<file path="config.mk">
export PLATFORM = asap7
export DESIGN_NAME = wb_sched
export DESIGN_NICKNAME = d
export VERILOG_FILES = /design/src/rtl/wb_sched.sv
export SDC_FILE = /design/constraint.sdc
export NUM_CORES = 1
export LEC_CHECK = 0
export BUFFER_PORTS_ARGS = -buffer_cell BUFx2_ASAP7_75t_R
export CORE_MARGIN = 1.2
export CORE_UTILIZATION = 33
export CORNER = BC
export DETAILED_ROUTE_END_ITERATION = 10
export SYNTH_ARGS = -nofsm -noshare
export SYNTH_HDL_FRONTEND = slang
export SYNTH_SLANG_ARGS = --single-unit
</file>
<file path="constraint.sdc">
# times in ps, capacitances in fF
create_clock -name clk -period 390 [get_ports clk]
set_clock_uncertainty 5 [all_clocks]
set_input_delay 39 -clock clk [delete_from_list [all_inputs] [get_ports clk]]
set_output_delay 39 -clock clk [all_outputs]
set_load 2 [all_outputs]
</file>
<file path="src/rtl/wb_sched.sv">
// wb_sched: shares one register-file write port between single-cycle EX results and buffered LSU results,
// tracks pending long-latency destinations, and forces a write-back slot when the LSU path starves.
module wb_sched #(
  parameter int STARVE_LIM = 4,
  parameter int FIFO_DEPTH = 2
) (
  input  logic        clk,
  input  logic        rest,
  input  logic        ex_wb_en_i,
  input  logic [4:0]  ex_rd_addr_i,
  input  logic [31:0] ex_rd_data_i,
  input  logic        lsu_issue_i,
  input  logic [4:0]  lsu_issue_rd_i,
  output logic        issue_stall_o,
  input  logic        lsu_wb_valid_i,
  input  logic [4:0]  lsu_wb_rd_i,
  input  logic [31:0] lsu_wb_data_i,
  output logic        lsu_wb_ready_o,
  input  logic [4:0]  id_rs1_addr_i,
  input  logic [4:0]  id_rs2_addr_i,
  output logic        id_stall_o,
  output logic        regs_wb_en_o,
  output logic [4:0]  regs_rd_addr_o,
  output logic [31:0] regs_rd_data_o,
  output logic        ex_hold_o
);
  localparam int AW = $clog2(FIFO_DEPTH);
  localparam int CW = $clog2(STARVE_LIM + 1);
  typedef enum logic {NORMAL, HOLD} state_t;
  state_t state;
  logic [31:0] pend;
  logic [4:0] q_rd [FIFO_DEPTH];
  logic [31:0] q_data [FIFO_DEPTH];
  logic [AW-1:0] rptr, wptr;
  logic [AW:0] cnt;
  logic [CW-1:0] blk_cnt;
  logic ex_own, empty, full, deq, bypass, enq, accept, lsu_wr;
  logic [4:0] lsu_rd;
  logic [31:0] lsu_data;
  always_comb begin
    ex_own = ex_wb_en_i && ex_rd_addr_i != '0;
    empty = cnt == '0;
    full = cnt == (AW+1)'(FIFO_DEPTH);
    deq = rest && !empty && !ex_own;
    bypass = rest && empty && !ex_own && lsu_wb_valid_i;
    enq = rest && lsu_wb_valid_i && !bypass && !full;
    lsu_wr = deq || bypass;
    lsu_rd = deq ? q_rd[rptr] : lsu_wb_rd_i;
    lsu_data = deq ? q_data[rptr] : lsu_wb_data_i;
    issue_stall_o = rest && lsu_issue_i && lsu_issue_rd_i != '0 && pend[lsu_issue_rd_i];
    accept = rest && lsu_issue_i && !issue_stall_o;
    id_stall_o = rest && ((id_rs1_addr_i != '0 && pend[id_rs1_addr_i]) ||
                          (id_rs2_addr_i != '0 && pend[id_rs2_addr_i]));
    lsu_wb_ready_o = bypass || (rest && !full);
    regs_wb_en_o = rest && (ex_own || (lsu_wr && lsu_rd != '0));
    regs_rd_addr_o = !regs_wb_en_o ? '0 : ex_own ? ex_rd_addr_i : lsu_rd;
    regs_rd_data_o = !regs_wb_en_o ? '0 : ex_own ? ex_rd_data_i : lsu_data;
  end
  always_ff @(posedge clk)
    if (enq) begin
      q_rd[wptr] <= lsu_wb_rd_i;
      q_data[wptr] <= lsu_wb_data_i;
    end
  always_ff @(posedge clk) begin
    if (!rest) begin
      pend <= '0;
      rptr <= '0;
      wptr <= '0;
      cnt <= '0;
      blk_cnt <= '0;
      state <= NORMAL;
      ex_hold_o <= 1'b0;
    end else begin
      if (lsu_wr) pend[lsu_rd] <= 1'b0;
      if (accept && lsu_issue_rd_i != '0) pend[lsu_issue_rd_i] <= 1'b1;
      if (enq) wptr <= wptr + 1'b1;
      if (deq) rptr <= rptr + 1'b1;
      cnt <= cnt + (AW+1)'(enq) - (AW+1)'(deq);
      if (state == HOLD) begin
        state <= NORMAL;
        ex_hold_o <= 1'b0;
        blk_cnt <= '0;
      end else if (deq) begin
        blk_cnt <= '0;
      end else if (!empty && ex_own) begin
        if (blk_cnt == CW'(STARVE_LIM - 1)) begin
          state <= HOLD;
          ex_hold_o <= 1'b1;
        end else begin
          blk_cnt <= blk_cnt + 1'b1;
        end
      end
    end
  end
endmodule

</file>
==> results by group, run 1 <==
Route
  – Antenna-violating nets left: 0
  – WL/cell: 2.19 µm
  – DRC: 0
  – Drt pass-1 iters: 6
  – Final wirelength: 2710 µm
  – Via count: 9265
  – First DRT Iteration DRCs: 318
  – Via density: 7.50

Setup path
  – Cell Chain, Critical Path: INVx2 > AOI21x1 > OR3x1 > AO22x1 > AO32x2 > BUFx4f > OA211x2 > BUFx2
  – Startpoint of the worst register-to-register path: cnt[0]$_SDFF_PN0_
  – CP Capture Type: output port
  – Crit-path max FO: 31
  – Worst r2r dst: pend[28]$_SDFF_PN0_
  – Crit path largest cell delay: 51 ps
  – Setup crit end: regs_rd_data_o[3]
  – CP arrival: between 300 and 400 ps
  – WP depth: 8
  – Required time worst endpoint: 346 ps
  – CP Buf/Inv Count: 3
  – Critical-path top delay cell: DFFHQNx1
  – R2r worst-path depth: 7
  – Delay-heaviest family, CP: compound AO/OA/AOI/OAI gates
  – Crit start category: flip-flop
  – Register-to-register setup slack: ~160 ps
  – Crit path kind: reg -> out

Hold path
  – Worst hold stages: 3
  – Hold WC Path Type: in -> reg

Global routing
  – Total track usage: 7.67%
  – Vias in the first global route: 8367
  – First-pass GRT wire length: 4150 µm
  – GR peak layer: M2
  – GR Util M3: 14.9%
  – Global routing usage on M2: 18.2%
  – Largest net degree at the start of global routing: 54
  – M4 usage: 2.22%
  – Grt ovf: 0

Power
  – Power Dens Cells: 13800 nW/µm²
  – VDD IR max: 0.00441 V
  – Cell leakage power: 81.8 nW

Clock tree
  – CTS Buffer Depth: 2
  – Latest clock arrival within the worst-skew pair: about 62 ps
  – TritonCTS Buffers: 17
  – CTS tree: done
  – Clock Sinks: 116
  – Clk pin slew, worst setup/hold paths: 12 ps
  – Root Buffer: BUFx4
  – H-tree levels: 4

Synthesis
  – Seq/Total Area, Yosys: 31.4%
  – Register bit total from synthesis: roughly 120
  – Avg Synthesized Cell Area: around 0.12 µm²
  – Synth cell types: 28
  – YS warnings: 1
  – Mapped cell area: ~110 µm²
  – Syn nets: 1018
  – Synth Instances: 924

Cells and area
  – Fin nets: 1185
  – Highest-count cells in the layout ignoring fill and taps: BUFx2 (204), OA211x2 (139), AO21x1 (125), DFFHQNx1 (115), INVx1 (95)
  – Area of the multi-input gates: 63.8 µm²
  – Fraction of layout cells with a size suffix above 1: 40.3%
  – Sequential cell area: between 30 and 40 µm²
  – Layout fillers: 1663
  – Ant diodes: 0
  – Area delta synth->final: 20.2%
  – Most common cell after layout, fill and taps aside: BUFx2

Timing
  – Final Max Tran Viols: 0
  – RSZ-0062 raised after global routing: no
  – Crit share post-route: 97.1%
  – Setup TNS: 0 ps
  – Fin. Hold Viols: 0
  – Hold Slack: roughly 5.4 ps
  – Rel. slew slack: 60.5%
  – Fmax: approximately 2.6 GHz
  – Final min period: 379 ps
  – Worst-Margin Slew: 126 ps
  – Final Setup Violations: 0

Floorplan
  – Num ports: ~140
  – Core area: between 300 and 400 µm²
  – # rows: 66
  – Die Y: a little over 20 µm
  – Die area: 419 µm²
  – Chip width: 20.5 µm
  – Initial Util: between 30 and 40%

Placed design
  – PortBufs: 135
  – Gpl congestion: 0.572
  – Final HPWL DP: around 1900 µm

Run status
  – Status: completed

Run
  – Max Cap Violations: 0
## final cells by class
cell class | instances | area share [%]
multi-input cells | 634 | 49.3
repair buffers | 226 | 13.2
clock buffers | 21 | 3.64
flip-flops and latches | 116 | 26.1
clock inverters | 11 | 1.58
inverters | 96 | 3.25
well taps | 132 | 2.97
## registers in the layout (all words and copies together), names as in the netlist, named ones only
register and count:
blk_cnt 3, cnt 2, ex_hold_o 1, pend 32, q_data 64, q_rd 10, rptr 1, state 1
wptr 1
## kinds of logic after synthesis
family | count (synthesis) | share of synthesized area (%)
AOI/OAI and AO/OA | 344 | 35.1
and+or+nand+nor | 288 | 23.7
buffers and inverters | 174 | 9.46
DFF | 116 | 31.4
xor gates and xnor gates | 2 | 0.298
## worst min-delay path, cell delays in order
cell,delay [ps]
BUFx2,11
BUFx2,17
AO21x1,17
## stage by stage
step / total power, mW / setup WS [ps] / utilization, % / instance area (µm²) / std cells
after detailed placement: 1.17 / 44.4 / 36.6 / 117 / 1133
final: 1.78 / 11.4 / 40.4 / 129 / 1236
after global placement: 1.17 / 49.5 / 36.6 / 117 / 1133
after floorplan: 1.10 / 91.1 / - / 108 / 924
after CTS: 1.79 / 5.22 / 40.3 / 129 / 1234
after global routing: 1.83 / 0.657 / 40.4 / 129 / 1236
## layer usage
layer  part of all wire [%]  wire length (µm)
M7                        0                 0
M6                        0                 0
M5                      2.9                79
M4                      9.5               258
M3                       47              1260
M2                       41              1110
## power by group
group | internal (mW) | switching (mW) | total [mW]
Combinational | 0.250 | 0.204 | 0.453
Sequential | 0.638 | 0.0849 | 0.722
Clock | 0.368 | 0.237 | 0.605
Total | 1.26 | 0.526 | 1.78
## cells in the mapped netlist
cell type / number / area [µm²]
AO32x1: 7 / 0.816
BUFx3: 1 / 0.0875
AND2x2: 25 / 2.19
DFFHQNx1: 116 / 33.8
OR5x1: 3 / 0.350
OA31x2: 1 / 0.219
OA21x2: 10 / 1.02
OA211x2: 139 / 16.2
NOR2x1: 81 / 7.09
AOI21x1: 9 / 1.05
AO21x1: 125 / 10.9
OR2x2: 3 / 0.262
AOI211x1: 1 / 0.175
AND4x1: 4 / 0.408
BUFx6f: 4 / 0.583
AO22x1: 4 / 0.525
BUFx2: 73 / 5.32
AOI221x1: 1 / 0.204
OAI21x1: 5 / 0.583
AND3x1: 54 / 4.72
XNOR2x2: 2 / 0.321
OA33x2: 2 / 0.292
INVx1: 96 / 4.20
NAND2x1: 91 / 7.96
OR3x1: 13 / 1.14
AO221x1: 39 / 5.69
OR4x1: 14 / 1.43
AOI22x1: 1 / 0.146
## worst min path at each step
stage | slack [ps] | to | from
3_5_place_dp | 35 | ex_hold_o$_SDFFE_PP0P_ | state$_SDFF_PP0_
4_1_cts | 4 | q_rd[1][1]$_DFFE_PP_ | lsu_wb_rd_i[1]
5_1_grt | 4 | q_rd[1][1]$_DFFE_PP_ | lsu_wb_rd_i[1]
2_1_floorplan | 32 | ex_hold_o$_SDFFE_PP0P_ | state$_SDFF_PP0_
6_report | 5 | q_rd[1][1]$_DFFE_PP_ | lsu_wb_rd_i[1]
3_3_place_gp | 34 | ex_hold_o$_SDFFE_PP0P_ | state$_SDFF_PP0_
## timing repair
item,CTS,global route
setup buffers,0,2
pin swaps,0,0
setup endpoints to repair,29,29
hold buffers,69,0
endpoints found under the hold margin,73,0
gates resized for setup,1,3
No activity file was read; power rests on OpenSTA's default activity.
==> run 2: changes to the inputs <==
--- a/config.mk
+++ b/config.mk
@@ -5,7 +5,9 @@
 export SDC_FILE = /design/constraint.sdc
 export NUM_CORES = 1
 export LEC_CHECK = 0
+export ABC_AREA = 1
 export BUFFER_PORTS_ARGS = -buffer_cell BUFx2_ASAP7_75t_R
+export CAP_MARGIN = 10
 export CORE_MARGIN = 1.2
 export CORE_UTILIZATION = 33
 export CORNER = BC
==> run 2 against run 1 <==
  * Hold slack got worse by 3.4 ps
  * Core utilization is 0.57 points lower
  * First-iteration DRC count fell by 47%
  * Non-clock buffer count grew 4
  * Largest cell class unchanged
  * Sequential share of layout area is 1.9 points lower
  * Cell count increased by 6.4%
  * Power is 16% higher
  * Largest power group unchanged
==> results by group, run 2 <==
Run status
  – Status: completed (unchanged)

Synthesis
  – Synth Instances: 988 (was 924)
  – Share of the synthesized area in the top cell type: 28.7% (was 31.4%)
  – Area leader, netlist: DFFHQNx1 (unchanged)
  – Synth Flop Type: DFFHQNx1 (unchanged)
  – Mapped cell area: 118 µm² (was 108 µm²)
  – Count leader, synth: AO21x1 (was OA211x2)
  – Register bit total from synthesis: 116 (unchanged)
  – Avg Synthesized Cell Area: 0.119 µm² (was 0.117 µm²)
  – Synth cell types: 28 (unchanged)
  – FFs w/ async S/R, synth: 0% (unchanged)
  – Synth top area cells: DFFHQNx1 (29%), AOI21x1 (16%), AO21x1 (13%), NOR2x1 (9.4%), OAI21x1 (6.4%) (was DFFHQNx1 (31%), OA211x2 (15%), AO21x1 (10%), NAND2x1 (7.4%), NOR2x1 (6.6%))
  – Seq/Total Area, Yosys: 28.7% (was 31.4%)
  – Synth top cells by count: AO21x1 (176), AOI21x1 (160), NOR2x1 (127) (was OA211x2 (139), AO21x1 (125), DFFHQNx1 (116))
  – Syn nets: 1082 (was 1018)
  – YS warnings: 1 (unchanged)

Setup path
  – Crit-path max FO: 17 (was 31)
  – Crit path largest cell delay: 42 ps (was 51 ps)
  – WP depth: 10 (was 8)
  – Cell Chain, Critical Path: AND2x2 > NOR2x2 > NAND2x2 > INVx2 > OAI21x1 > NAND3x2 > OAI21x1 > BUFx3 > AOI21x1 > BUFx2 (was INVx2 > AOI21x1 > OR3x1 > AO22x1 > AO32x2 > BUFx4f > OA211x2 > BUFx2)
  – Startpoint of the worst register-to-register path: cnt[1]$_SDFF_PN0_ (was cnt[0]$_SDFF_PN0_)
  – Delay-heaviest family, CP: simple AND/OR/NAND/NOR gates (was compound AO/OA/AOI/OAI gates)
  – Crit start category: flip-flop (unchanged)
  – Required time worst endpoint: 346 ps (about the same)
  – Setup crit end: regs_rd_data_o[27] (was regs_rd_data_o[3])
  – Critical-path top delay cell: DFFHQNx1 (unchanged)
  – Register-to-register setup slack: 100 ps (was 155 ps)
  – Crit path kind: reg -> out (unchanged)
  – CP arrival: 324 ps (was 335 ps)
  – R2r worst-path depth: 9 (was 7)
  – Crit path top cell by count: OAI21x1
  – Worst r2r dst: pend[9]$_SDFF_PN0_ (was pend[28]$_SDFF_PN0_)
  – CP Buf/Inv Count: 3 (unchanged)
  – CP Capture Type: output port (unchanged)
  – CP Launch Point: cnt[1]$_SDFF_PN0_

Cells and area
  – Layout fillers: 1792 (was 1663)
  – Highest-count cells in the layout ignoring fill and taps: BUFx2 (205), AO21x1 (176), AOI21x1 (160), NOR2x1 (125), DFFHQNx1 (115) (was BUFx2 (204), OA211x2 (139), AO21x1 (125), DFFHQNx1 (115), INVx1 (95))
  – Max reg flops: 64 (unchanged)
  – Fin nets: 1259 (was 1185)
  – Largest registers: q_data x64, pend x32, q_rd x10 (unchanged)
  – Most common cell after layout, fill and taps aside: BUFx2 (unchanged)
  – Non-Filler Instances: 1315 (was 1236)
  – Fraction of layout cells with a size suffix above 1: 30.8% (was 40.3%)
  – Area delta synth->final: 18.6% (was 20.2%)
  – Most flops, register: q_data (unchanged)
  – Ant diodes: 0 (unchanged)

Global routing
  – Vias in the first global route: 8637 (was 8367)
  – Total track usage: 7.55% (was 7.67%)
  – Grt ovf: 0 (unchanged)
  – First-pass GRT wire length: 4450 µm (was 4150 µm)
  – Largest net degree at the start of global routing: 53 (was 54)

Timing
  – Final min period: 368 ps (was 379 ps)
  – Final Setup Violations: 0 (unchanged)
  – Crit share post-route: 94.3% (was 97.1%)
  – Fmax: 2.72 GHz (was 2.64 GHz)
  – Final Max Tran Viols: 0 (unchanged)
  – Setup TNS: 0 ps (unchanged)
  – RSZ-0062 raised after global routing: no (unchanged)
  – Rel. slew slack: 53.5% (was 60.5%)
  – Worst-Margin Slew: 149 ps (was 126 ps)
  – Fin. Hold Viols: 0 (unchanged)

Placed design
  – Gpl congestion: 0.549 (was 0.572)
  – Final HPWL DP: 2060 µm (was 1880 µm)
  – DP Cell Count: 1210 (was 1133)
  – PortBufs: 135 (unchanged)

Route
  – DRC: 0 (unchanged)
  – Antenna-violating nets left: 0 (unchanged)
  – Final wirelength: 2840 µm (was 2710 µm)
  – Via count: 9269 (was 9265)
  – First DRT Iteration DRCs: 170 (was 318)
  – Via density: 7.05 (was 7.50)
  – WL/cell: 2.16 µm (was 2.19 µm)
  – Drt pass-1 iters: 3 (was 6)

Clock tree
  – H-tree levels: 4 (unchanged)
  – Clock Sinks: 116 (unchanged)
  – Latest clock arrival within the worst-skew pair: 62 ps (about the same)
  – Clk pin slew, worst setup/hold paths: 11 ps (was 12 ps)
  – Root Buffer: BUFx4 (unchanged)
  – CTS Buffer Depth: 2 (unchanged)
  – TritonCTS Buffers: 17 (unchanged)
  – CTS tree: done (unchanged)

Power
  – VDD IR max: 0.00392 V (was 0.00441 V)
  – Power Dens Cells: 14800 nW/µm² (was 13800 nW/µm²)
  – Cell leakage power: 81.6 nW (was 81.8 nW)

Floorplan
  – # rows: 69 (was 66)
  – Die Y: 21.3 µm (was 20.5 µm)
  – Die area: 454 µm² (was 419 µm²)
  – Num ports: 136 (unchanged)
  – Chip width: 21.3 µm (was 20.5 µm)
  – Core area: 351 µm² (was 320 µm²)
  – Initial Util: 33.6% (about the same)

Hold path
  – Hold WC Path Type: in -> reg (unchanged)

Run
  – Max Cap Violations: 0 (unchanged)
[run 2: cell count changes after synthesis, moves of 45 or more]
cell | previous run | this run
AND3x1 | 54 | 6
AO21x1 | 125 | 176
OA211x2 | 139 | 33
NAND2x1 | 91 | 34
NOR2x1 | 81 | 127
AOI21x1 | 9 | 160
NAND3x1 | 0 | 45
OAI21x1 | 5 | 65
[run 2: worst reg2reg max path, stage by stage, from the launching register on]
cell      delay, ps
DFFHQNx1         43
AND2x2           23
NOR2x2           23
INVx1            52
NAND2x1          23
NAND2x1          22
AOI21x1          14
NAND2x1          42
OAI21x1          18
AOI21x1          10
[run 2: how the worst min path moves through the flow]
stage / from / slack, ps / end / cells after the start
after floorplan: state$_SDFF_PP0_ / 34 / ex_hold_o$_SDFFE_PP0P_ / 1
after global placement: state$_SDFF_PP0_ / 38 / ex_hold_o$_SDFFE_PP0P_ / 1
after detailed placement: state$_SDFF_PP0_ / 37 / ex_hold_o$_SDFFE_PP0P_ / 1
after CTS: lsu_wb_data_i[10] / 0.04 / q_data[0][10]$_DFFE_PP_ / 3
after global routing: lsu_wb_data_i[10] / 0.1 / q_data[0][10]$_DFFE_PP_ / 3
final: lsu_wb_data_i[6] / 2 / q_data[1][6]$_DFFE_PP_ / 3
[run 2: what timing repair did]
action | in CTS | in global routing
setup buffers | 0 | 5
resized for setup | 0 | 2
hold buffers | 67 | 2
endpoints found under the hold margin | 74 | 2
setup endpoints to repair | 0 | 38
[run 2: metal layers]
metal	global-route usage, %	routed length (µm)
M3	14.7	1350
M2	17.9	1180
M7	0	0
M5	1.99	98
M6	0	0
M4	2.10	210
[run 2: area by class of cell]
cell class	count	area, µm²	area share (%)
Clock buffer	25	5.57	3.98
Multi-Input combinational cell	719	74.8	53.5
Tap cell	138	4.02	2.88
Inverter	81	3.62	2.59
Clock inverter	6	0.569	0.407
Timing Repair Buffer	230	17.5	12.5
Sequential cell	116	33.8	24.2
[run 2: metrics by stage]
stage | hold slack [ps] | total power [mW] | cell area (µm²) | setup WS [ps] | utilization (%)
finish | 1.98 | 2.07 | 140 | 22.1 | 39.8
global route | 0.136 | 2.13 | 140 | 6.12 | 39.8
CTS | 0.0424 | 2.07 | 139 | 3.29 | 39.6
detailed placement | 37.1 | 1.43 | 128 | 70.1 | 36.5
global placement | 38.1 | 1.43 | 128 | 71.8 | 36.5
floorplan | 33.8 | 1.35 | 118 | 115 | -
[run 2: where the power goes]
group | leakage [nW] | switching, mW | internal, mW
clock | 5.83 | 0.210 | 0.415
sequential | 18.2 | 0.104 | 0.681
combinational | 57.5 | 0.322 | 0.334
[run 2: cell families after synthesis]
logic type | after synthesis | synth area share, %
AO/OA/AOI/OAI | 452 | 40.1
AND/OR/NAND/NOR | 264 | 22.7
buffers and inverters | 153 | 8.06
flip-flops | 116 | 28.7
XOR/XNOR | 3 | 0.408
